This design was run with modified .lib files in place of the original ASAP7 PDK's. Gate delays, capacitances and power were changed (see the excerpt below), so these are not the results of the original ASAP7. The PDK's .lef, .gds and wire RC files are unchanged.

File: src/rtl/imem_loader.sv
// imem_loader
// Loads a program into instruction memory from a byte stream before the CPU runs.
// The stream is a 16-bit big-endian word count N, followed by N big-endian
// 32-bit words. The words are written to consecutive addresses starting at
// BASE_ADDR, and the address wraps modulo 2**ADDR_W.
//
// Ports:
//   ref_clk        - system clock, rising edge
//   reset          - synchronous, active-high
//   start          - begin a load (only honoured in IDLE, DONE, ERR)
//   byte_valid     - source presents byte_data
//   byte_data      - stream byte
//   byte_ready     - loader accepts a byte this cycle (transfer = valid && ready)
//   imem_we        - single-cycle instruction-memory write strobe
//   imem_addr      - word address of the write
//   imem_wdata     - word written
//   cpu_reset_hold - 1 keeps the processor in reset
//   done           - load finished successfully (level)
//   error          - header count exceeded memory depth (level)
module imem_loader #(
    parameter int                 ADDR_W    = 8,
    parameter logic [ADDR_W-1:0]  BASE_ADDR = '0
) (
    input  logic              ref_clk,
    input  logic              reset,
    input  logic              start,
    input  logic              byte_valid,
    input  logic [7:0]        byte_data,
    output logic              byte_ready,
    output logic              imem_we,
    output logic [ADDR_W-1:0] imem_addr,
    output logic [31:0]       imem_wdata,
    output logic              cpu_reset_hold,
    output logic              done,
    output logic              error
);

    typedef enum logic [2:0] {
        IDLE,
        HDR_HI,
        HDR_LO,
        DATA,
        WRITE,
        DONE,
        ERR
    } state_t;

    // One extra bit so that a count equal to the full depth is representable.
    localparam logic [16:0] DEPTH = 17'(1) << ADDR_W;

    state_t            state_q, state_d;
    logic [15:0]       n_q, n_d;
    logic [1:0]        byte_cnt_q, byte_cnt_d;
    logic [15:0]       word_idx_q, word_idx_d;
    logic [23:0]       asm_q, asm_d;
    logic              byte_ready_q, byte_ready_d;
    logic              imem_we_q, imem_we_d;
    logic [ADDR_W-1:0] imem_addr_q, imem_addr_d;
    logic [31:0]       imem_wdata_q, imem_wdata_d;
    logic              hold_q, hold_d;
    logic              done_q, done_d;
    logic              error_q, error_d;

    logic              accept;
    logic [15:0]       n_new;

    assign accept = byte_ready_q && byte_valid;
    // Full word count once the low header byte is accepted.
    assign n_new  = {n_q[15:8], byte_data};

    always_comb begin
        state_d      = state_q;
        n_d          = n_q;
        byte_cnt_d   = byte_cnt_q;
        word_idx_d   = word_idx_q;
        asm_d        = asm_q;
        imem_addr_d  = imem_addr_q;
        imem_wdata_d = imem_wdata_q;

        case (state_q)
            IDLE, DONE, ERR: begin
                if (start) begin
                    state_d    = HDR_HI;
                    n_d        = '0;
                    byte_cnt_d = '0;
                    word_idx_d = '0;
                    asm_d      = '0;
                end
            end
            HDR_HI: begin
                if (accept) begin
                    n_d     = {byte_data, n_q[7:0]};
                    state_d = HDR_LO;
                end
            end
            HDR_LO: begin
                if (accept) begin
                    n_d = n_new;
                    if ({1'b0, n_new} > DEPTH) begin
                        state_d = ERR;
                    end else if (n_new == 16'd0) begin
                        state_d = DONE;
                    end else begin
                        state_d = DATA;
                    end
                end
            end
            DATA: begin
                if (accept) begin
                    asm_d      = {asm_q[15:0], byte_data};
                    byte_cnt_d = byte_cnt_q + 2'd1;
                    // The fourth byte completes the word. The data and address
                    // are registered now so that both are valid together with the strobe.
                    if (byte_cnt_q == 2'd3) begin
                        state_d      = WRITE;
                        imem_wdata_d = {asm_q, byte_data};
                        imem_addr_d  = BASE_ADDR + word_idx_q[ADDR_W-1:0];
                    end
                end
            end
            WRITE: begin
                word_idx_d = word_idx_q + 16'd1;
                if (word_idx_q + 16'd1 == n_q) begin
                    state_d = DONE;
                end else begin
                    state_d = DATA;
                end
            end
            default: state_d = IDLE;
        endcase

        // The outputs are decoded from the next state so that the registered
        // values line up with the state the FSM is in.
        byte_ready_d = (state_d == HDR_HI) || (state_d == HDR_LO) || (state_d == DATA);
        imem_we_d    = (state_d == WRITE);
        hold_d       = (state_d != DONE);
        done_d       = (state_d == DONE);
        error_d      = (state_d == ERR);
    end

    always_ff @(posedge ref_clk) begin
        if (reset) begin
            state_q      <= IDLE;
            n_q          <= '0;
            byte_cnt_q   <= '0;
            word_idx_q   <= '0;
            asm_q        <= '0;
            byte_ready_q <= 1'b0;
            imem_we_q    <= 1'b0;
            imem_addr_q  <= BASE_ADDR;
            imem_wdata_q <= '0;
            hold_q       <= 1'b1;
            done_q       <= 1'b0;
            error_q      <= 1'b0;
        end else begin
            state_q      <= state_d;
            n_q          <= n_d;
            byte_cnt_q   <= byte_cnt_d;
            word_idx_q   <= word_idx_d;
            asm_q        <= asm_d;
            byte_ready_q <= byte_ready_d;
            imem_we_q    <= imem_we_d;
            imem_addr_q  <= imem_addr_d;
            imem_wdata_q <= imem_wdata_d;
            hold_q       <= hold_d;
            done_q       <= done_d;
            error_q      <= error_d;
        end
    end

    assign byte_ready     = byte_ready_q;
    assign imem_we        = imem_we_q;
    assign imem_addr      = imem_addr_q;
    assign imem_wdata     = imem_wdata_q;
    assign cpu_reset_hold = hold_q;
    assign done           = done_q;
    assign error          = error_q;

endmodule

File: config.mk
export PLATFORM = asap7
export DESIGN_NAME = imem_loader
export DESIGN_NICKNAME = d
export VERILOG_FILES = /design/src/rtl/imem_loader.sv
export SDC_FILE = /design/constraint.sdc
export NUM_CORES = 1
export LEC_CHECK = 0
export ABC_CLOCK_PERIOD_IN_PS = 1070
export BC_NLDM_LIB_FILES = /design/modified/asap7sc7p5t_AO_RVT_FF_nldm_211120.lib /design/modified/asap7sc7p5t_INVBUF_RVT_FF_nldm_220122.lib /design/modified/asap7sc7p5t_OA_RVT_FF_nldm_211120.lib /design/modified/asap7sc7p5t_SIMPLE_RVT_FF_nldm_211120.lib /design/modified/asap7sc7p5t_SEQ_RVT_FF_nldm_220123.lib
export BUFFER_PORTS_ARGS = -buffer_cell BUFx2_ASAP7_75t_R
export CORE_MARGIN = 1
export CORE_UTILIZATION = 65
export CORNER = BC
export CTS_CLUSTER_DIAMETER = 20
export CTS_CLUSTER_SIZE = 24
export DETAILED_ROUTE_END_ITERATION = 8
export PLACE_DENSITY_LB_ADDON = 0.12
export REMOVE_ABC_BUFFERS = 1
export SLEW_MARGIN = 20
export SYNTH_ARGS = -nofsm -noshare
export SYNTH_HDL_FRONTEND = slang
export SYNTH_SLANG_ARGS = --single-unit
export TNS_END_PERCENT = 5
File: constraint.sdc
# times in ps, capacitances in fF
create_clock -name ref_clk -period 1070 [get_ports ref_clk]
set_clock_uncertainty 20 [all_clocks]
set_input_delay 107 -clock ref_clk [delete_from_list [all_inputs] [get_ports ref_clk]]
set_output_delay 107 -clock ref_clk [all_outputs]
set_load 0.5 [all_outputs]
File: asap7_excerpts/config.mk
# Some lines of asap7/config.mk
# A value set with ?= is a default, which the design's own settings replace.
export DONT_USE_CELLS          = *x1p*_ASAP7* *xp*_ASAP7*
export DONT_USE_CELLS          += SDF* ICG*
export MIN_ROUTING_LAYER       ?= M2
export MIN_CLK_ROUTING_LAYER   ?= M4
export MAX_ROUTING_LAYER       ?= M7
File: asap7_excerpts/tech.lef
# Some lines of asap7/lef/asap7_tech_1x_201209.lef
LAYER M1
  TYPE ROUTING ;
  DIRECTION VERTICAL ;
  PITCH 0.036 ;
  WIDTH 0.018 ;
END M1
LAYER M2
  TYPE ROUTING ;
  DIRECTION HORIZONTAL ;
  WIDTH 0.018 ;
  PITCH 0.045 0.036 ;
END M2
LAYER M3
  TYPE ROUTING ;
  DIRECTION VERTICAL ;
  PITCH 0.036 ;
  WIDTH 0.018 ;
END M3
LAYER M4
  TYPE ROUTING ;
  DIRECTION HORIZONTAL ;
  PITCH 0.048 ;
  WIDTH 0.024 ;
END M4
LAYER M5
  TYPE ROUTING ;
  DIRECTION VERTICAL ;
  PITCH 0.048 ;
  WIDTH 0.024 ;
END M5
LAYER M6
  TYPE ROUTING ;
  DIRECTION HORIZONTAL ;
  PITCH 0.064 ;
  WIDTH 0.032 ;
END M6
LAYER M7
  TYPE ROUTING ;
  DIRECTION VERTICAL ;
  PITCH 0.064 ;
  WIDTH 0.032 ;
  TYPE ROUTING ;
  DIRECTION VERTICAL ;
END M7
# Some lines of asap7/lef/asap7sc7p5t_28_R_1x_220121a.lef
SITE asap7sc7p5t
  CLASS CORE ;
  SIZE 0.054 BY 0.270 ;
END asap7sc7p5t
File: asap7_excerpts/setRC.tcl
# Some lines of asap7/setRC.tcl
# Resistance in kohm and capacitance in fF, per um of wire. Final timing uses extracted values instead.
set_layer_rc -layer M2 -resistance 4.62311E-02 -capacitance 1.84542E-01
set_layer_rc -layer M3 -resistance 3.63251E-02 -capacitance 1.53955E-01
set_layer_rc -layer M4 -resistance 2.03083E-02 -capacitance 1.89434E-01
set_layer_rc -layer M5 -resistance 1.93005E-02 -capacitance 1.71593E-01
set_layer_rc -layer M6 -resistance 1.18619E-02 -capacitance 1.76146E-01
set_layer_rc -layer M7 -resistance 1.25311E-02 -capacitance 1.47030E-01
set_wire_rc -signal -resistance 3.23151E-02 -capacitance 1.73323E-01
set_wire_rc -clock -resistance 5.13971E-02 -capacitance 1.44549E-01
File: asap7_excerpts/modified/cells.lib
/* modified .lib (not the original values) */
/* An excerpt, not the whole library; the values are the modified ones that the flow read. Cells:
   for some kinds of gate, the type with the most total area after synthesis (run 1). Some cells of
   the worst setup path after synthesis (run 1) are included. Some of that path's arcs have their
   delay table, with only the index points near the path's slews and loads. Where several tables fit
   an arc's edges, the slowest sets its delay; tables that set no delay on this path are left out.
   Further tables are examples, with their first few index points only. All files have the units and
   conditions of the first. Other cells, attributes and tables are omitted. */
/* /design/modified/asap7sc7p5t_AO_RVT_FF_nldm_211120.lib (modified) */
library (asap7sc7p5t_AO_RVT_FF_nldm_211120) {
  delay_model : table_lookup;
  capacitive_load_unit (1,ff);
  leakage_power_unit : "1pW";
  time_unit : "1ps";
  voltage_unit : "1V";
  nom_voltage : 0.77;
  lu_table_template (delay_template_7x7_x1) {
    variable_1 : input_net_transition;
    variable_2 : total_output_net_capacitance;
  }
  cell (AO21x1_ASAP7_75t_R) {
    area : 0.08748;
    leakage_power () {
      value : 59.871;
    }
    pin (Y) {
      direction : output;
      function : "(A1 * A2) + (B)";
    }
    pin (A1) {
      direction : input;
      capacitance : 0.458806;
    }
    pin (A2) {
      direction : input;
      capacitance : 0.469288;
    }
    pin (B) {
      direction : input;
      capacitance : 0.469503;
    }
  }
  cell (AO221x2_ASAP7_75t_R) {
    area : 0.16038;
    pin (Y) {
      direction : output;
      function : "(A1 * A2) + (B1 * B2) + (C)";
      timing () {
        related_pin : "C";
        timing_sense : positive_unate;
        timing_type : combinational;
        when : "(A1 * !A2 * !B1 * !B2)";
        cell_rise (delay_template_7x7_x1) {
          index_1 ("20, 40, 80");
          index_2 ("2.88, 5.76");
          values ( \
            "43.6074, 51.7056", \
            "52.8942, 61.1185", \
            "65.2876, 73.6311" \
          );
        }
      }
    }
    pin (A1) {
      direction : input;
      capacitance : 0.387719;
    }
    pin (A2) {
      direction : input;
      capacitance : 0.362177;
    }
    pin (B1) {
      direction : input;
      capacitance : 0.422265;
    }
    pin (B2) {
      direction : input;
      capacitance : 0.397477;
    }
    pin (C) {
      direction : input;
      capacitance : 0.395159;
    }
  }
}
/* /design/modified/asap7sc7p5t_INVBUF_RVT_FF_nldm_220122.lib (modified) */
library (asap7sc7p5t_INVBUF_RVT_FF_nldm_211120) {
  lu_table_template (delay_template_7x7_x1) {
    variable_1 : input_net_transition;
    variable_2 : total_output_net_capacitance;
  }
  power_lut_template (power_template_7x7_x1) {
    variable_1 : input_transition_time;
    variable_2 : total_output_net_capacitance;
  }
  cell (BUFx2_ASAP7_75t_R) {
    area : 0.0729;
    leakage_power () {
      value : 40.0102;
    }
    pin (Y) {
      direction : output;
      function : "A";
      internal_power () {
        related_pin : "A";
        rise_power (power_template_7x7_x1) {
          index_1 ("5, 10");
          index_2 ("1.44, 2.88");
          values ( \
            "0.245585, 0.256792", \
            "0.238234, 0.247992" \
          );
        }
      }
    }
    pin (A) {
      direction : input;
      capacitance : 0.519338;
    }
  }
  cell (BUFx3_ASAP7_75t_R) {
    area : 0.08748;
    pin (Y) {
      direction : output;
      function : "A";
      timing () {
        related_pin : "A";
        timing_sense : positive_unate;
        timing_type : combinational;
        cell_fall (delay_template_7x7_x1) {
          index_1 ("10, 20");
          index_2 ("2.88, 5.76, 11.52");
          values ( \
            "22.0231, 25.8979, 32.7613", \
            "26.4283, 30.3103, 37.192" \
          );
        }
      }
    }
    pin (A) {
      direction : input;
      capacitance : 0.624162;
    }
  }
  cell (INVx1_ASAP7_75t_R) {
    area : 0.04374;
    leakage_power () {
      value : 19.2436;
    }
    pin (Y) {
      direction : output;
      function : "!A";
      timing () {
        related_pin : "A";
        timing_sense : negative_unate;
        timing_type : combinational;
        cell_rise (delay_template_7x7_x1) {
          index_1 ("5, 10, 20");
          index_2 ("0.72, 1.44");
          values ( \
            "9.57539, 13.2163", \
            "12.3003, 16.3167", \
            "16.1566, 21.4916" \
          );
        }
      }
    }
    pin (A) {
      direction : input;
      capacitance : 0.642693;
    }
  }
}
/* /design/modified/asap7sc7p5t_OA_RVT_FF_nldm_211120.lib (modified) */
library (asap7sc7p5t_OA_RVT_FF_nldm_211120) {
  lu_table_template (delay_template_7x7_x1) {
    variable_1 : input_net_transition;
    variable_2 : total_output_net_capacitance;
  }
  power_lut_template (power_template_7x7_x1) {
    variable_1 : input_transition_time;
    variable_2 : total_output_net_capacitance;
  }
  cell (OA211x2_ASAP7_75t_R) {
    area : 0.11664;
    leakage_power () {
      value : 51.6389;
    }
    pin (Y) {
      direction : output;
      function : "(A1 * B * C) + (A2 * B * C)";
      internal_power () {
        related_pin : "C";
        when : "(!A1 * A2 * B)";
        rise_power (power_template_7x7_x1) {
          index_1 ("5, 10");
          index_2 ("1.44, 2.88");
          values ( \
            "0.268477, 0.275495", \
            "0.265987, 0.272768" \
          );
        }
      }
    }
    pin (A1) {
      direction : input;
      capacitance : 0.378816;
    }
    pin (A2) {
      direction : input;
      capacitance : 0.399293;
    }
    pin (B) {
      direction : input;
      capacitance : 0.305912;
    }
    pin (C) {
      direction : input;
      capacitance : 0.313083;
    }
  }
  cell (OA31x2_ASAP7_75t_R) {
    area : 0.2187;
    pin (Y) {
      direction : output;
      function : "(A1 * B1) + (A2 * B1) + (A3 * B1)";
      timing () {
        related_pin : "A1";
        timing_sense : positive_unate;
        timing_type : combinational;
        cell_rise (delay_template_7x7_x1) {
          index_1 ("20, 40, 80");
          index_2 ("1.44, 2.88, 5.76");
          values ( \
            "37.4955, 41.6206, 48.4912", \
            "45.6716, 49.699, 56.3019", \
            "56.5498, 60.8005, 67.8211" \
          );
        }
      }
    }
    pin (A1) {
      direction : input;
      capacitance : 0.683801;
    }
    pin (A2) {
      direction : input;
      capacitance : 0.686816;
    }
    pin (A3) {
      direction : input;
      capacitance : 0.811083;
    }
    pin (B1) {
      direction : input;
      capacitance : 0.389315;
    }
  }
}
/* /design/modified/asap7sc7p5t_SIMPLE_RVT_FF_nldm_211120.lib (modified) */
library (asap7sc7p5t_SIMPLE_RVT_FF_nldm_250407) {
  lu_table_template (delay_template_7x7) {
    variable_1 : input_net_transition;
    variable_2 : total_output_net_capacitance;
  }
  cell (AND2x2_ASAP7_75t_R) {
    area : 0.08748;
    cell_leakage_power : 78.595;
    leakage_power () {
      value : 78.595;
    }
    pin (Y) {
      direction : output;
      function : "(A * B)";
      timing () {
        related_pin : "A";
        timing_sense : positive_unate;
        timing_type : combinational;
        cell_rise (delay_template_7x7) {
          index_1 ("5, 10, 20");
          index_2 ("1.44, 2.88");
          values ( \
            "16.8588, 19.7455", \
            "17.984, 20.868", \
            "19.9923, 22.8916" \
          );
        }
      }
    }
    pin (A) {
      direction : input;
      capacitance : 0.486353;
    }
    pin (B) {
      direction : input;
      capacitance : 0.496229;
    }
  }
  cell (NAND2x1_ASAP7_75t_R) {
    area : 0.08748;
    cell_leakage_power : 62.7996;
    leakage_power () {
      value : 62.7996;
    }
    pin (Y) {
      direction : output;
      function : "(!A) + (!B)";
      timing () {
        related_pin : "A";
        timing_sense : negative_unate;
        timing_type : combinational;
        cell_rise (delay_template_7x7) {
          index_1 ("5, 10, 20");
          index_2 ("0.72, 1.44, 2.88");
          values ( \
            "9.69368, 12.1965, 17.0616", \
            "11.7425, 14.2603, 19.1585", \
            "15.3679, 18.3636, 23.455" \
          );
        }
      }
    }
    pin (A) {
      direction : input;
      capacitance : 0.841604;
    }
    pin (B) {
      direction : input;
      capacitance : 0.842829;
    }
  }
  cell (NOR2x1_ASAP7_75t_R) {
    area : 0.08748;
    cell_leakage_power : 32.5698;
    leakage_power () {
      value : 32.5698;
    }
    pin (Y) {
      direction : output;
      function : "(!A * !B)";
      timing () {
        related_pin : "A";
        timing_sense : negative_unate;
        timing_type : combinational;
        cell_rise (delay_template_7x7) {
          index_1 ("5, 10, 20");
          index_2 ("0.72, 1.44, 2.88");
          values ( \
            "8.92376, 11.4083, 16.2677", \
            "10.5267, 13.0905, 17.9742", \
            "12.5917, 15.6485, 21.0751" \
          );
        }
      }
    }
    pin (A) {
      direction : input;
      capacitance : 0.936918;
    }
    pin (B) {
      direction : input;
      capacitance : 0.949603;
    }
  }
  cell (OR3x1_ASAP7_75t_R) {
    area : 0.08748;
    cell_leakage_power : 36.4034;
    leakage_power () {
      value : 36.4034;
    }
    pin (Y) {
      direction : output;
      function : "(A) + (B) + (C)";
    }
    pin (A) {
      direction : input;
      capacitance : 0.47066;
    }
    pin (B) {
      direction : input;
      capacitance : 0.441495;
    }
    pin (C) {
      direction : input;
      capacitance : 0.465313;
    }
  }
  cell (OR4x1_ASAP7_75t_R) {
    area : 0.10206;
    pin (Y) {
      direction : output;
      function : "(A) + (B) + (C) + (D)";
      timing () {
        related_pin : "B";
        timing_sense : positive_unate;
        timing_type : combinational;
        cell_fall (delay_template_7x7) {
          index_1 ("40, 80");
          index_2 ("0.72, 1.44");
          values ( \
            "33.4369, 36.685", \
            "40.0633, 43.3773" \
          );
        }
      }
    }
    pin (A) {
      direction : input;
      capacitance : 0.47299;
    }
    pin (B) {
      direction : input;
      capacitance : 0.441824;
    }
    pin (C) {
      direction : input;
      capacitance : 0.44088;
    }
    pin (D) {
      direction : input;
      capacitance : 0.453919;
    }
  }
  cell (OR5x1_ASAP7_75t_R) {
    area : 0.11664;
    pin (Y) {
      direction : output;
      function : "(A) + (B) + (C) + (D) + (E)";
      timing () {
        related_pin : "C";
        timing_sense : positive_unate;
        timing_type : combinational;
        cell_fall (delay_template_7x7) {
          index_1 ("10, 20");
          index_2 ("0.72, 1.44");
          values ( \
            "33.4407, 36.9049", \
            "35.3968, 38.8581" \
          );
        }
      }
    }
    pin (A) {
      direction : input;
      capacitance : 0.408485;
    }
    pin (B) {
      direction : input;
      capacitance : 0.376184;
    }
    pin (C) {
      direction : input;
      capacitance : 0.374741;
    }
    pin (D) {
      direction : input;
      capacitance : 0.375034;
    }
    pin (E) {
      direction : input;
      capacitance : 0.404387;
    }
  }
  cell (XNOR2x2_ASAP7_75t_R) {
    area : 0.16038;
    cell_leakage_power : 140.472;
    leakage_power () {
      value : 140.472;
    }
    pin (Y) {
      direction : output;
      function : "(A * B) + (!A * !B)";
      timing () {
        related_pin : "A";
        timing_sense : non_unate;
        timing_type : combinational;
        cell_rise (delay_template_7x7) {
          index_1 ("5, 10, 20");
          index_2 ("1.44, 2.88");
          values ( \
            "27.3706, 30.3636", \
            "28.8957, 31.8958", \
            "31.565, 34.5613" \
          );
        }
      }
    }
    pin (A) {
      direction : input;
      capacitance : 0.984838;
    }
    pin (B) {
      direction : input;
      capacitance : 0.923049;
    }
  }
}
/* /design/modified/asap7sc7p5t_SEQ_RVT_FF_nldm_220123.lib (modified) */
library (asap7sc7p5t_SEQ_RVT_FF_nldm_220123) {
  lu_table_template (delay_template_7x7) {
    variable_1 : input_net_transition;
    variable_2 : total_output_net_capacitance;
  }
  power_lut_template (passive_power_template_7x1) {
    variable_1 : input_transition_time;
  }
  cell (DFFHQNx1_ASAP7_75t_R) {
    area : 0.2916;
    leakage_power () {
      value : 99.4607;
    }
    pin (QN) {
      direction : output;
      function : "IQN";
      timing () {
        related_pin : "CLK";
        timing_sense : non_unate;
        timing_type : rising_edge;
        cell_fall (delay_template_7x7) {
          index_1 ("5, 10, 20");
          index_2 ("2.88, 5.76");
          values ( \
            "78.9744, 95.8084", \
            "81.8805, 98.7126", \
            "87.0293, 103.867" \
          );
        }
      }
    }
    pin (CLK) {
      direction : input;
      capacitance : 0.54811;
      internal_power () {
        when : "(!D * !QN)";
        fall_power (passive_power_template_7x1) {
          index_1 ("5, 10, 20");
          values ( \
            "0.897824, 0.890577, 0.884126" \
          );
        }
      }
    }
    pin (D) {
      direction : input;
      capacitance : 0.652417;
    }
    ff (IQN,IQNN) {
      clocked_on : "CLK";
      next_state : "!D";
    }
  }
}
(results with the modified .lib)
* After elaboration in Yosys (flattened, before gate mapping)
Cells that the tools add are included.
** Word-level totals
- Output and inout bits :: 45
- Memories :: 0
- Memory bits (writable) :: 0
- Input bits :: 12
- Bits in registers :: 106
- Latch bits :: 0
- ROM bits :: 0
** Cells by class
- Reductions and logical operators :: 15
- Add/subtract/negate cells :: 2
- Magnitude comparators :: 1
- Bitwise logic cells :: 2
- $mul :: 0
- Equality and inequality tests :: 19
- Muxes and demuxes :: 20
- Shift operators :: 0
- Divide/modulo/power cells :: 0
** Operator list (count)
- 2-to-1 mux 24 bit :: 2
- case mux 16 bit (3 select lines) :: 1
- case mux 24 bit (2 select lines) :: 1
- 2-to-1 mux 16 bit :: 2
- case mux 16 bit (2 select lines) :: 1
- 2-to-1 mux 3 bit :: 8
- equality test 3 bit, second input constant :: 6
- adder 16 x 1 -> 16 bit, second input constant :: 1
- equality test 16 bit :: 1
- greater-than comparator 16 x 9 -> 1 bit, second input constant :: 1
- zero test 16 bit :: 1
- case mux 3 bit (5 select lines) :: 1
- equality test 3 x 2 -> 1 bit, second input constant :: 4
- 2-to-1 mux 8 bit :: 1
- inequality test 2 bit, second input constant :: 4
- AND reduction 4 bit :: 2
- nonzero test 2 bit :: 4
- equality test 3 x 1 -> 1 bit, second input constant :: 2
- AND reduction 3 bit :: 2
- 2-to-1 mux 2 bit :: 2
- case mux 2 bit (2 select lines) :: 1
- zero test 3 bit :: 1
- inequality test 3 bit, second input constant :: 1
- OR reduction 3 bit :: 1
- 6 further kinds :: 8

* Longest topological paths before layout
Gate-level depths: netlist (run 1).
- Word-level depth :: 8
- Gate-level depth with buffers :: 10

* Worst setup path before layout (run 1)
OpenSTA, ideal clock, no wires.
- Kind :: reg-to-reg
- Start :: reg word_idx_q[1]
- End :: reg state_q[1]
- Setup slack :: 664.9 ps
- Data required time :: 1020.7 ps
- Arrival :: 355.8 ps
- Stages on the path, launching flop included :: 10
- Cells stage by stage :: DFFHQNx1 > OR4x1 > BUFx6f > BUFx3 > OR5x1 > OA21x2 > OAI22x1 > AO221x2 > OA31x2 > OA21x2
** Between the ends
- Cells in the longest elaborated chain, start to end :: 4
** RTL lines
- start, declared :: line 54 : logic [15:0] word_idx_q, word_idx_d;
- start signal, assigned :: line 159 : word_idx_q <= word_idx_d;
- adder 16 x 1 -> 16 bit :: line 123 : if (word_idx_q + 16'd1 == n_q) begin
- equality test 16 bit :: line 123
- 2-to-1 mux 3 bit :: line 123
- case mux 3 bit (5 select lines) :: line 80 : case (state_q)
- end signal, assigned :: line 156 : state_q <= state_d;
- end, declared :: line 51 : state_t state_q, state_d;
No other way between the ends.
A chain may end at the register's enable or synchronous reset.

* Worst setup path after layout (run 1)
- Start :: reg state_q[1]
- End :: reg imem_addr_q[5] (netlist: imem_addr[5])
** Between the ends
- Cells in the longest elaborated chain, start to end :: 2
** RTL lines
- equality test 3 x 2 -> 1 bit :: line 80
- AND reduction 3 bit (no source line)
- end signal, assigned :: line 163 : imem_addr_q <= imem_addr_d;
- end, declared :: line 58 : logic [ADDR_W-1:0] imem_addr_q, imem_addr_d;
No other way between the ends.

* Use of the excerpt's cells after synthesis (run 1)
** Cells by type
- DFFHQNx1 :: count 106, total area 30.910 µm²
- BUFx2 :: count 79, total area 5.759 µm²
- OA211x2 :: count 45, total area 5.249 µm²
- AO21x1 :: count 58, total area 5.074 µm²
- INVx1 :: count 100, total area 4.374 µm²
- NOR2x1 :: count 37, total area 3.237 µm²
- AND2x2 :: count 29, total area 2.537 µm²
- OR3x1 :: count 28, total area 2.449 µm²
- NAND2x1 :: count 19, total area 1.662 µm²
- XNOR2x2 :: count 9, total area 1.443 µm²
- OR4x1 :: count 9, total area 0.919 µm²
- OA31x2 :: count 3, total area 0.656 µm²
- BUFx3 :: count 7, total area 0.612 µm²
- OR5x1 :: count 3, total area 0.350 µm²
- AO221x2 :: count 1, total area 0.160 µm²
- other types (23) :: count 140, total area 16.767 µm²
- all cells :: count 673, total area 82.158 µm²

* Worst setup path after synthesis (run 1), arc by arc
OpenSTA, ideal clock, no wires.
** Launch
- Kind :: reg-to-reg
- Launch clock arrival :: 0.0 ps
** Arc by arc
- DFFHQNx1 :: pins CLK -> QN, edges rise -> fall, slew at the input 0.0 ps, fanout 7, output load 4.54 fF, cell delay 85.8 ps
- OR4x1 :: pins B -> Y, edges fall -> fall, slew at the input 61.7 ps, fanout 1, output load 1.20 fF, cell delay 39.2 ps
- BUFx6f :: pins A -> Y, edges fall -> fall, slew at the input 14.7 ps, fanout 9, output load 6.49 fF, cell delay 24.0 ps
- BUFx3 :: pins A -> Y, edges fall -> fall, slew at the input 13.0 ps, fanout 10, output load 6.13 fF, cell delay 27.7 ps
- OR5x1 :: pins C -> Y, edges fall -> fall, slew at the input 19.2 ps, fanout 1, output load 0.44 fF, cell delay 33.9 ps
- OA21x2 :: pins B -> Y, edges fall -> fall, slew at the input 11.4 ps, fanout 1, output load 0.93 fF, cell delay 20.5 ps
- OAI22x1 :: pins A2 -> Y, edges fall -> rise, slew at the input 11.7 ps, fanout 1, output load 0.39 fF, cell delay 12.3 ps
- AO221x2 :: pins C -> Y, edges rise -> rise, slew at the input 33.1 ps, fanout 2, output load 3.17 fF, cell delay 50.5 ps
- OA31x2 :: pins A1 -> Y, edges rise -> rise, slew at the input 31.2 ps, fanout 1, output load 0.45 fF, cell delay 39.3 ps
- OA21x2 :: pins A2 -> Y, edges rise -> rise, slew at the input 10.6 ps, fanout 1, output load 0.65 fF, cell delay 22.7 ps
** End of the path
- Arrival :: 355.8 ps
- Data required time :: 1020.7 ps
- Setup slack :: 664.9 ps

(results with the modified .lib)
==> results of run 1 <==
## through the flow
stage	instance area [µm²]	power (mW)	worst slack [ps]
finish	84.5	0.299	548
CTS	84.5	0.299	556
global route	84.5	0.305	535
global placement	82.0	0.207	567
detailed placement	82.0	0.207	555
floorplan	75.4	0.203	537
## power groups by stage
stage | Clock [mW] | Sequential (mW) | Combinational (mW)
floorplan | 0 | 0.192 | 0.0110
global placement | 0 | 0.192 | 0.0154
detailed placement | 0 | 0.192 | 0.0156
CTS | 0.0989 | 0.185 | 0.0157
global route | 0.103 | 0.185 | 0.0164
finish | 0.0983 | 0.185 | 0.0156
## final cells by class
cell class | count | area, µm² | share of cell area, %
Multi-Input combinational cell | 377 | 40.0 | 47.4
Sequential cell | 106 | 30.9 | 36.6
Inverter | 101 | 4.45 | 5.26
Timing Repair Buffer | 58 | 4.26 | 5.04
Tap cell | 82 | 2.39 | 2.83
Clock buffer | 13 | 1.68 | 1.99
Clock inverter | 3 | 0.744 | 0.880
## registers in the layout, indices dropped and copies added (netlist names)
signal	cells
imem_wdata	32
asm_q	24
n_q	16
word_idx_q	16
imem_addr	8
state_q	3
byte_cnt_q	2
byte_ready	1
cpu_reset_hold	1
done	1
error	1
imem_we	1
## kinds of logic after synthesis
logic type      share of synthesized area (%)
compound gates                           26.8
buf+inv                                  13.6
simple gates                             18.6
flops                                    37.6
xor+xnor                                 3.32
## Yosys cell counts, types with 5 or more instances
cell type  count
AND2x2        29
AND3x1        19
AND4x1         5
AO21x1        58
AO22x1        18
AOI21x1       17
AOI22x1        8
BUFx2         79
BUFx3          7
DFFHQNx1     106
INVx1        100
NAND2x1       19
NOR2x1        37
OA211x2       45
OA21x2        24
OAI21x1        6
OR2x2         11
OR3x1         28
OR4x1          9
XNOR2x2        9
XOR2x2         8
## per-layer routing
layer	vias up	wire [µm]	global-route usage [%]
M7	-	0	0
M6	0	0	0
M5	0	46	3.33
M4	47	100	2.11
M3	245	678	19.2
M2	2890	554	22.4
M1	2178	-	-
## path summary, 6_finish.rpt
kind,startpoint,end,slack [ps]
max reg2reg,state_q[1],imem_addr[5],548
min reg2reg,n_q[14],n_q[14],72
max,state_q[1],imem_addr[5],548
min,byte_data[0],asm_q[0],40
## critical path, cell delays in order, from the launching register on
cell and delay (ps):
DFFHQNx1 112, INVx1 45, AND2x2 31, AND3x1 17
BUFx3 61, NAND2x1 132, OA211x2 61
==> impl_metrics.json, run 1 <==
{
  "status": "complete, no violations",
  "layout_common_cells": "DFFHQNx1 (106), INVx1 (99), AO21x1 (58)",
  "synthFlopType": "DFFHQNx1",
  "vias": 5360,
  "rsz0062_at_grt": "no",
  "cp_max_fo": 68,
  "layout.nets": 665,
  "leakage_nw": 36.0,
  "finalSetupTns_ps": 0,
  "r2r_cells": 6,
  "nFillCells": 671,
  "htree_levels": 3,
  "synth_cells": 673,
  "timing.hold.ws_ps": 40.1,
  "clockPowerShare_pct": 32.9,
  "min_period_over_period_pct": 48.8,
  "cts_setup_buffers": 0,
  "drive_gt1_share_pct": 31.9,
  "ant_nets": 0,
  "endpoint_kind": "register",
  "arrival_ps": 553,
  "finalSetupViolations": 0,
  "ys_seq_area_share_pct": 37.6,
  "ys_warn_count": 1,
  "dp_hpwl_um": 946,
  "gr-total-overflow": 0,
  "power_switching_mw": 0.0633,
  "cts_buffers": 9,
  "core_um2": 124,
  "cts.reportedPaths.clkPinSlew_ps": 33,
  "final_core_util_pct": 68.3,
  "grt_pass1_wl_um": 2270,
  "drtIter0Drc": 151,
  "peakVddDrop_v": 0.00286,
  "cts_buffer_depth": 2,
  "cp-start-kind": "register",
  "netlist_top_cells_area": "DFFHQNx1 (38%), BUFx2 (7.0%), OA211x2 (6.4%), AO21x1 (6.2%), INVx1 (5.3%)",
  "clock.fmax_ghz": 1.92,
  "drc": 0,
  "swShare_pct": 21.2,
  "async_flop_share_pct": 0,
  "synthDistinctLibCells": 38,
  "power_density_nw_per_um2": 3540,
  "crit_type": "reg -> reg",
  "rows": 41,
  "comb_power_share_pct": 5.2,
  "syn_to_final_growth_pct": 2.80,
  "io_pins": 57,
  "hold_viol_final": 0,
  "place.gp.congestion": 0.540,
  "synth_area_per_cell_um2": 0.122,
  "wirelength_um": 1380,
  "vias_per_cell": 7.24,
  "internal_power_mw": 0.235,
  "placed_cells": 724,
  "portBuffers": 56,
  "worst_pin_slew_ps": 242,
  "cts_root_buf": "BUFx4",
  "hold_path_class": "in -> reg",
  "cp.required_ps": 1101,
  "slew_violations": 0,
  "postCtsResizedCells": 0,
  "routedWlPerCell_um": 1.86,
  "relSlewSlack_pct": 24.5,
  "first_pass_iters": 4,
  "syn_area_um2": 82.2,
  "clock_latency_ps": 73,
  "fin_crit_ps": 522,
  "maxCapViolCount": 0,
  "grt_max_degree": 69,
  "dieArea_um2": 175,
  "final_cell_count_no_fill": 740,
  "n_antenna_cell": 0,
  "netlist.top_cell.by_area": "DFFHQNx1",
  "cts_tree": "done",
  "worstHoldPathCells": 3,
  "p_seq_share_pct": 61.8,
  "cts.sinks": 106,
  "synth_seq_cells": 106,
  "start_util_pct": 66.4,
  "grt_pass1_vias": 4974,
  "die_height_um": 13.2,
  "hold_buffers": 0,
  "die_w_um": 13.2,
  "grtUsageTotal_pct": 9.60,
  "final_common_cell": "DFFHQNx1",
  "synth_top_area_share_pct": 37.6
}
No activity file was read; power rests on OpenSTA's default activity.
==> run 2, diff against run 1 <==
--- a/config.mk
+++ b/config.mk
@@ -5,11 +5,12 @@
 export SDC_FILE = /design/constraint.sdc
 export NUM_CORES = 1
 export LEC_CHECK = 0
-export ABC_CLOCK_PERIOD_IN_PS = 1070
+export ABC_AREA = 1
+export ABC_CLOCK_PERIOD_IN_PS = 500
 export BC_NLDM_LIB_FILES = /design/modified/asap7sc7p5t_AO_RVT_FF_nldm_211120.lib /design/modified/asap7sc7p5t_INVBUF_RVT_FF_nldm_220122.lib /design/modified/asap7sc7p5t_OA_RVT_FF_nldm_211120.lib /design/modified/asap7sc7p5t_SIMPLE_RVT_FF_nldm_211120.lib /design/modified/asap7sc7p5t_SEQ_RVT_FF_nldm_220123.lib
 export BUFFER_PORTS_ARGS = -buffer_cell BUFx2_ASAP7_75t_R
 export CORE_MARGIN = 1
-export CORE_UTILIZATION = 65
+export CORE_UTILIZATION = 60
 export CORNER = BC
 export CTS_CLUSTER_DIAMETER = 20
 export CTS_CLUSTER_SIZE = 24
==> constraint.sdc (replaced) <==
# times in ps, capacitances in fF
create_clock -name ref_clk -period 500 [get_ports ref_clk]
set_clock_uncertainty 20 [all_clocks]
set_input_delay 50 -clock ref_clk [delete_from_list [all_inputs] [get_ports ref_clk]]
set_output_delay 50 -clock ref_clk [all_outputs]
set_load 0.5 [all_outputs]
(results with the modified .lib)
==> run 2 against run 1 <==
Compared with the run above:
- critical path depth up 8
- die area is 10% higher
- register-to-register slack got worse by 480 ps
- sequential power grew 120%
- area after synthesis up 3.2%
- first-iteration DRC count decreased by 15%
- global-route usage is 0.69 points lower
- total power is 120% higher
==> impl_metrics.json, run 2 <==
{
  "status": "complete, no violations",
  "layout_common_cells": "DFFHQNx1 (106), INVx1 (104), NAND2x1 (98)",
  "power_density_nw_per_um2": 7410,
  "clock.fmax_ghz": 2.29,
  "synth_top_area_share_pct": 36.5,
  "internal_power_mw": 0.497,
  "comb_power_share_pct": 12.4,
  "die_height_um": 13.9,
  "core_um2": 137,
  "drive_gt1_share_pct": 35.5,
  "n_antenna_cell": 0,
  "worstHoldPathCells": 3,
  "portBuffers": 56,
  "die_w_um": 13.9,
  "async_flop_share_pct": 0,
  "dp_hpwl_um": 973,
  "synthFlopType": "DFFHQNx1",
  "netlist_top_cells_area": "DFFHQNx1 (36%), NAND2x1 (10%), OA211x2 (7.0%), BUFx2 (6.5%), INVx1 (5.4%)",
  "synthDistinctLibCells": 31,
  "place.gp.congestion": 0.551,
  "syn_area_um2": 84.8,
  "gr-total-overflow": 0,
  "syn_to_final_growth_pct": 4.97,
  "rsz0062_at_grt": "no",
  "cp-start-kind": "register",
  "largest_register_ff_count": 32,
  "endpoint": "state_q[1]",
  "cts.reportedPaths.clkPinSlew_ps": 33,
  "clock_latency_ps": 74,
  "synth_most_common_cell": "DFFHQNx1",
  "netlist.top_cell.by_area": "DFFHQNx1",
  "hold_start": "byte_data[7]",
  "final_core_util_pct": 64.8,
  "leakage_nw": 38.7,
  "hold_path_class": "in -> reg",
  "nFillCells": 762,
  "rows": 43,
  "critPathLaunch": "word_idx_q[0]",
  "io_pins": 57,
  "grtUsageTotal_pct": 8.91,
  "wirelength_um": 1370,
  "maxCapViolCount": 0,
  "synth_area_per_cell_um2": 0.122,
  "hold_viol_final": 0,
  "min_period_over_period_pct": 87.2,
  "r2r_start": "word_idx_q[0]",
  "cts_buffer_depth": 2,
  "dpl-instance-area_um2": 86.3,
  "cp_max_fo": 7,
  "start_util_pct": 61.8,
  "synth_cells": 697,
  "synth_seq_cells": 106,
  "peakVddDrop_v": 0.00322,
  "finalSetupViolations": 0,
  "grt_pass1_vias": 4983,
  "r2r_end": "state_q[1]",
  "swShare_pct": 24.6,
  "rrSetupSlack_ps": 64,
  "ys_warn_count": 1,
  "design_area_um2": 89.0,
  "endpoint_kind": "register",
  "grt_pass1_wl_um": 2290,
  "fin_crit_ps": 436,
  "grt_max_degree": 102,
  "cts_root_buf": "BUFx4",
  "crit_type": "reg -> reg",
  "first_pass_iters": 4,
  "clockPowerShare_pct": 26.2,
  "worst_pin_slew_ps": 168,
  "layout.nets": 716,
  "vias": 5318,
  "relSlewSlack_pct": 47.6,
  "cts.sinks": 106,
  "final_common_cell": "DFFHQNx1",
  "arrival_ps": 469,
  "vias_per_cell": 6.71,
  "routedWlPerCell_um": 1.72,
  "cts_tree": "done",
  "p_seq_share_pct": 61.4,
  "r2r_cells": 14,
  "preCtsSetupSlack_ps": 71.6,
  "htree_levels": 3,
  "drc": 0,
  "cts_buffers": 9,
  "slew_violations": 0,
  "ant_nets": 0,
  "cts_setup_buffers": 0,
  "dieArea_um2": 193,
  "cp.required_ps": 533,
  "postCtsResizedCells": 0,
  "ys_seq_area_share_pct": 36.5,
  "setup_ws_ps": 63.9,
  "synthTopCellsByCount": "DFFHQNx1 (106), INVx1 (105), NAND2x1 (98)",
  "hold_buffers": 12,
  "power_switching_mw": 0.162,
  "drtIter0Drc": 129
}
-- run 2: cell count changes after synthesis, sizes merged, moves of 16 or more --
cell and change:
NAND3 +21, NAND2 +97, AND2 +20, AO21 -48
AOI21 -16, OR3 -27
-- run 2: per-stage QoR --
stage	power, mW	hold slack [ps]	setup TNS, ps	cells
3_3_place_gp	0.500	46.0	0	767
2_1_floorplan	0.487	20.5	-5.57	620
3_5_place_dp	0.500	46.6	0	767
4_1_cts	0.662	1.27	0	793
5_1_grt	0.674	0.709	0	793
6_report	0.660	3.28	0	793
-- run 2: power by group through the flow --
| stage | clock network [mW] | registers (mW) | logic (mW) |
|---|---|---|---|
| floorplan | 0 | 0.419 | 0.0679 |
| global placement | 0 | 0.420 | 0.0794 |
| detailed placement | 0 | 0.420 | 0.0798 |
| CTS | 0.175 | 0.405 | 0.0821 |
| global route | 0.183 | 0.405 | 0.0858 |
| finish | 0.173 | 0.405 | 0.0819 |
-- run 2: cells by family (layout without fill, tap and decap cells) --
logic type	after synthesis	in the layout	share of synthesized area [%]
simple gates	265	265	31.2
flops	106	106	36.5
fa+ha+maj	1	1	0.155
xor+xnor	14	14	2.67
buf+inv	188	198	12.5
compound gates	123	123	17.0
-- run 2: area by class of cell --
cell class              instances  area, µm²  share of cell area (%)
clock buffers                   9      0.919                    1.03
flip-flops and latches        106       30.9                    34.7
inverters                     111       4.99                    5.60
clock inverters                 5      0.948                    1.06
well taps                      86       2.51                    2.82
repair buffers                 73       5.45                    6.13
multi-input cells             403       43.3                    48.6
-- run 2: worst max-delay path, cell delays in order (launching register included) --
cell and delay [ps]:
DFFHQNx1 105, NOR2x2 32, NAND2x2 31, NOR2x2 30, NAND2x2 23, NAND2x1 14
NAND2x1 13, NAND2x1 15, NAND2x1 14, NOR2x1 16, NAND3x1 22, OAI21x1 23
NAND2x2 24, NAND2x2 16, INVx3 15
-- run 2: worst min-delay path by stage --
stage,to
6_report,imem_wdata[7]
5_1_grt,imem_wdata[2]
4_1_cts,imem_wdata[7]
3_5_place_dp,word_idx_q[8]
3_3_place_gp,word_idx_q[8]
2_1_floorplan,word_idx_q[8]
-- run 2: per-layer routing --
layer / vias up / wire length [µm] / track usage [%]
M7: - / 0 / 0
M6: 0 / 0 / 0
M5: 0 / 39 / 2.80
M4: 48 / 92 / 2.05
M3: 201 / 668 / 18.1
M2: 2887 / 565 / 20.4
M1: 2182 / - / -
==> run 3, diff against run 2 <==
--- a/config.mk
+++ b/config.mk
@@ -6,11 +6,11 @@
 export NUM_CORES = 1
 export LEC_CHECK = 0
 export ABC_AREA = 1
-export ABC_CLOCK_PERIOD_IN_PS = 500
+export ABC_CLOCK_PERIOD_IN_PS = 540
 export BC_NLDM_LIB_FILES = /design/modified/asap7sc7p5t_AO_RVT_FF_nldm_211120.lib /design/modified/asap7sc7p5t_INVBUF_RVT_FF_nldm_220122.lib /design/modified/asap7sc7p5t_OA_RVT_FF_nldm_211120.lib /design/modified/asap7sc7p5t_SIMPLE_RVT_FF_nldm_211120.lib /design/modified/asap7sc7p5t_SEQ_RVT_FF_nldm_220123.lib
 export BUFFER_PORTS_ARGS = -buffer_cell BUFx2_ASAP7_75t_R
 export CORE_MARGIN = 1
-export CORE_UTILIZATION = 60
+export CORE_UTILIZATION = 65
 export CORNER = BC
 export CTS_CLUSTER_DIAMETER = 20
 export CTS_CLUSTER_SIZE = 24
==> constraint.sdc (replaced) <==
# times in ps, capacitances in fF
create_clock -name ref_clk -period 540 [get_ports ref_clk]
set_clock_uncertainty 20 [all_clocks]
set_input_delay 54 -clock ref_clk [delete_from_list [all_inputs] [get_ports ref_clk]]
set_output_delay 54 -clock ref_clk [all_outputs]
set_load 0.5 [all_outputs]
(results with the modified .lib)
==> run 3 against run 2 <==
Compared with the run above:
- sequential power down 7.4%
- setup slack gained 29 ps
- global-route usage is 0.82 points higher
- hold slack gained 3.4 ps
- non-clock buffer count is 1 lower
- fmax down 2.6%
- largest cell class unchanged
- largest power group unchanged
==> impl_metrics.json, run 3 (synthesis results as in run 2) <==
{
  "drtIter0Drc": 121,
  "dpl-instance-area_um2": 86.1,
  "cp_max_fo": 81,
  "design_area_um2": 89.2,
  "cp.required_ps": 574,
  "routedWlPerCell_um": 1.73,
  "portBuffers": 56,
  "rsz0062_at_grt": "no",
  "drive_gt1_share_pct": 35.6,
  "die_w_um": 13.4,
  "postCtsResizedCells": 0,
  "m2Wirelength_um": 549,
  "vias": 5238,
  "n_antenna_cell": 0,
  "min_period_over_period_pct": 82.9,
  "cts_tree": "done",
  "ant_nets": 0,
  "cts.sinks": 106,
  "cts.reportedPaths.clkPinSlew_ps": 33,
  "critPathMaxStageDelay_ps": 83,
  "peakVddDrop_v": 0.00313,
  "p_seq_share_pct": 59.7,
  "comb_power_share_pct": 12.1,
  "gr-total-overflow": 0,
  "cts_root_buf": "BUFx4",
  "first_pass_iters": 3,
  "seqCellArea_um2": 30.9,
  "multi_input_area_um2": 43.3,
  "crit_type": "reg -> reg",
  "clock.fmax_ghz": 2.23,
  "finalSetupTns_ps": 0,
  "crit_chain": "INVx1 > NOR2x1 > NAND2x1 > NOR2x1 > NAND2x2 > BUFx6f > OA211x2",
  "power_switching_mw": 0.150,
  "leakage_nw": 38.8,
  "route.m3.wl_um": 675,
  "grtUsageTotal_pct": 9.73,
  "arrival_ps": 481,
  "syn_to_final_growth_pct": 5.14,
  "endpoint_kind": "register",
  "drc": 0,
  "htree_levels": 3,
  "power_density_nw_per_um2": 7040,
  "clock_latency_ps": 73,
  "wirelength_um": 1370,
  "fin_crit_ps": 448,
  "nFillCells": 717,
  "cp_slowest_cell": "DFFHQNx1",
  "top_layer": "M5",
  "worst_pin_slew_ps": 220,
  "status": "complete, no violations",
  "die_height_um": 13.4,
  "internal_power_mw": 0.478,
  "finalSetupViolations": 0,
  "hold_viol_final": 0,
  "grt_pass1_vias": 5082,
  "final_common_cell": "DFFHQNx1",
  "rows": 42,
  "dp_hpwl_um": 974,
  "io_pins": 57,
  "vias_per_cell": 6.61,
  "clockPowerShare_pct": 28.1,
  "core_um2": 129,
  "swShare_pct": 23.9,
  "grt_pass1_wl_um": 2300,
  "largest_register_ff_count": 32,
  "crit_path_frequent_cell": "NOR2x1",
  "place.gp.congestion": 0.557,
  "maxCapViolCount": 0,
  "wl_m4_um": 107,
  "hold_path_class": "in -> reg",
  "relSlewSlack_pct": 31.3,
  "layout_common_cells": "DFFHQNx1 (106), INVx1 (104), NAND2x1 (98)",
  "slew_violations": 0,
  "cp-start-kind": "register",
  "grt_max_degree": 82,
  "cts_buffers": 9,
  "cts_buffer_depth": 2,
  "layout.nets": 715,
  "start_util_pct": 65.6,
  "dieArea_um2": 180
}
==> run 3: cell types whose count changed in the layout (fill, tap and decap cells not counted), sizes merged <==
cell,change
BUF,+2
INV,-1
==> run 3: final cells by class <==
cell class,count,area share [%]
clock inverters,4,0.948
well taps,84,2.75
repair buffers,72,6.02
flip-flops and latches,106,34.7
inverters,111,5.59
clock buffers,12,1.47
multi-input cells,403,48.6
==> run 3: worst paths after layout <==
| check | from | endpoint | slack (ps) | cells past startpoint |
|---|---|---|---|---|
| max reg2reg | state_q[2] | imem_addr[7] | 92 | 7 |
| max | state_q[2] | imem_addr[7] | 92 | 7 |
| min | byte_data[7] | imem_wdata[7] | 7 | 3 |
| min reg2reg | asm_q[21] | imem_wdata[29] | 73 | 2 |
==> run 3: per-layer routing <==
metal  GRT usage [%]  vias up
M1                 -     2182
M2              22.5     2804
M3              19.6      212
M4              2.46       40
M5              2.88        0
M6                 0        0
M7                 0        -
==> run 3: through the flow <==
| step | worst slack, ps | hold WS, ps | total power [mW] | util, % | instances |
|---|---|---|---|---|---|
| final | 92.4 | 6.66 | 0.627 | 69.0 | 792 |
| after global routing | 59.1 | 3.02 | 0.642 | 69.0 | 792 |
| after CTS | 102 | 5.18 | 0.629 | 69.0 | 792 |
| after detailed placement | 111 | 49.2 | 0.463 | 66.7 | 764 |
| after global placement | 113 | 48.5 | 0.463 | 66.7 | 764 |
| after floorplan | 34.4 | 24.5 | 0.451 | - | 620 |
==> run 3: timing repair <==
action                    CTS  global route
hold buffers               12             0
hold endpoints to repair   18             0
setup buffers               0             0
==> run 3: power groups by stage <==
stage	clock [mW]	sequential, mW	combinational (mW)
floorplan	0	0.388	0.0629
detailed placement	0	0.389	0.0740
CTS	0.178	0.375	0.0762
global placement	0	0.389	0.0735
global route	0.187	0.375	0.0795
finish	0.176	0.375	0.0762
==> run 3: critical path: cells and delay by family (launching register included) <==
family	cells	cell delay [ps]
simple gates	4	142
flops	1	83
compound gates	1	54
buf+inv	2	95
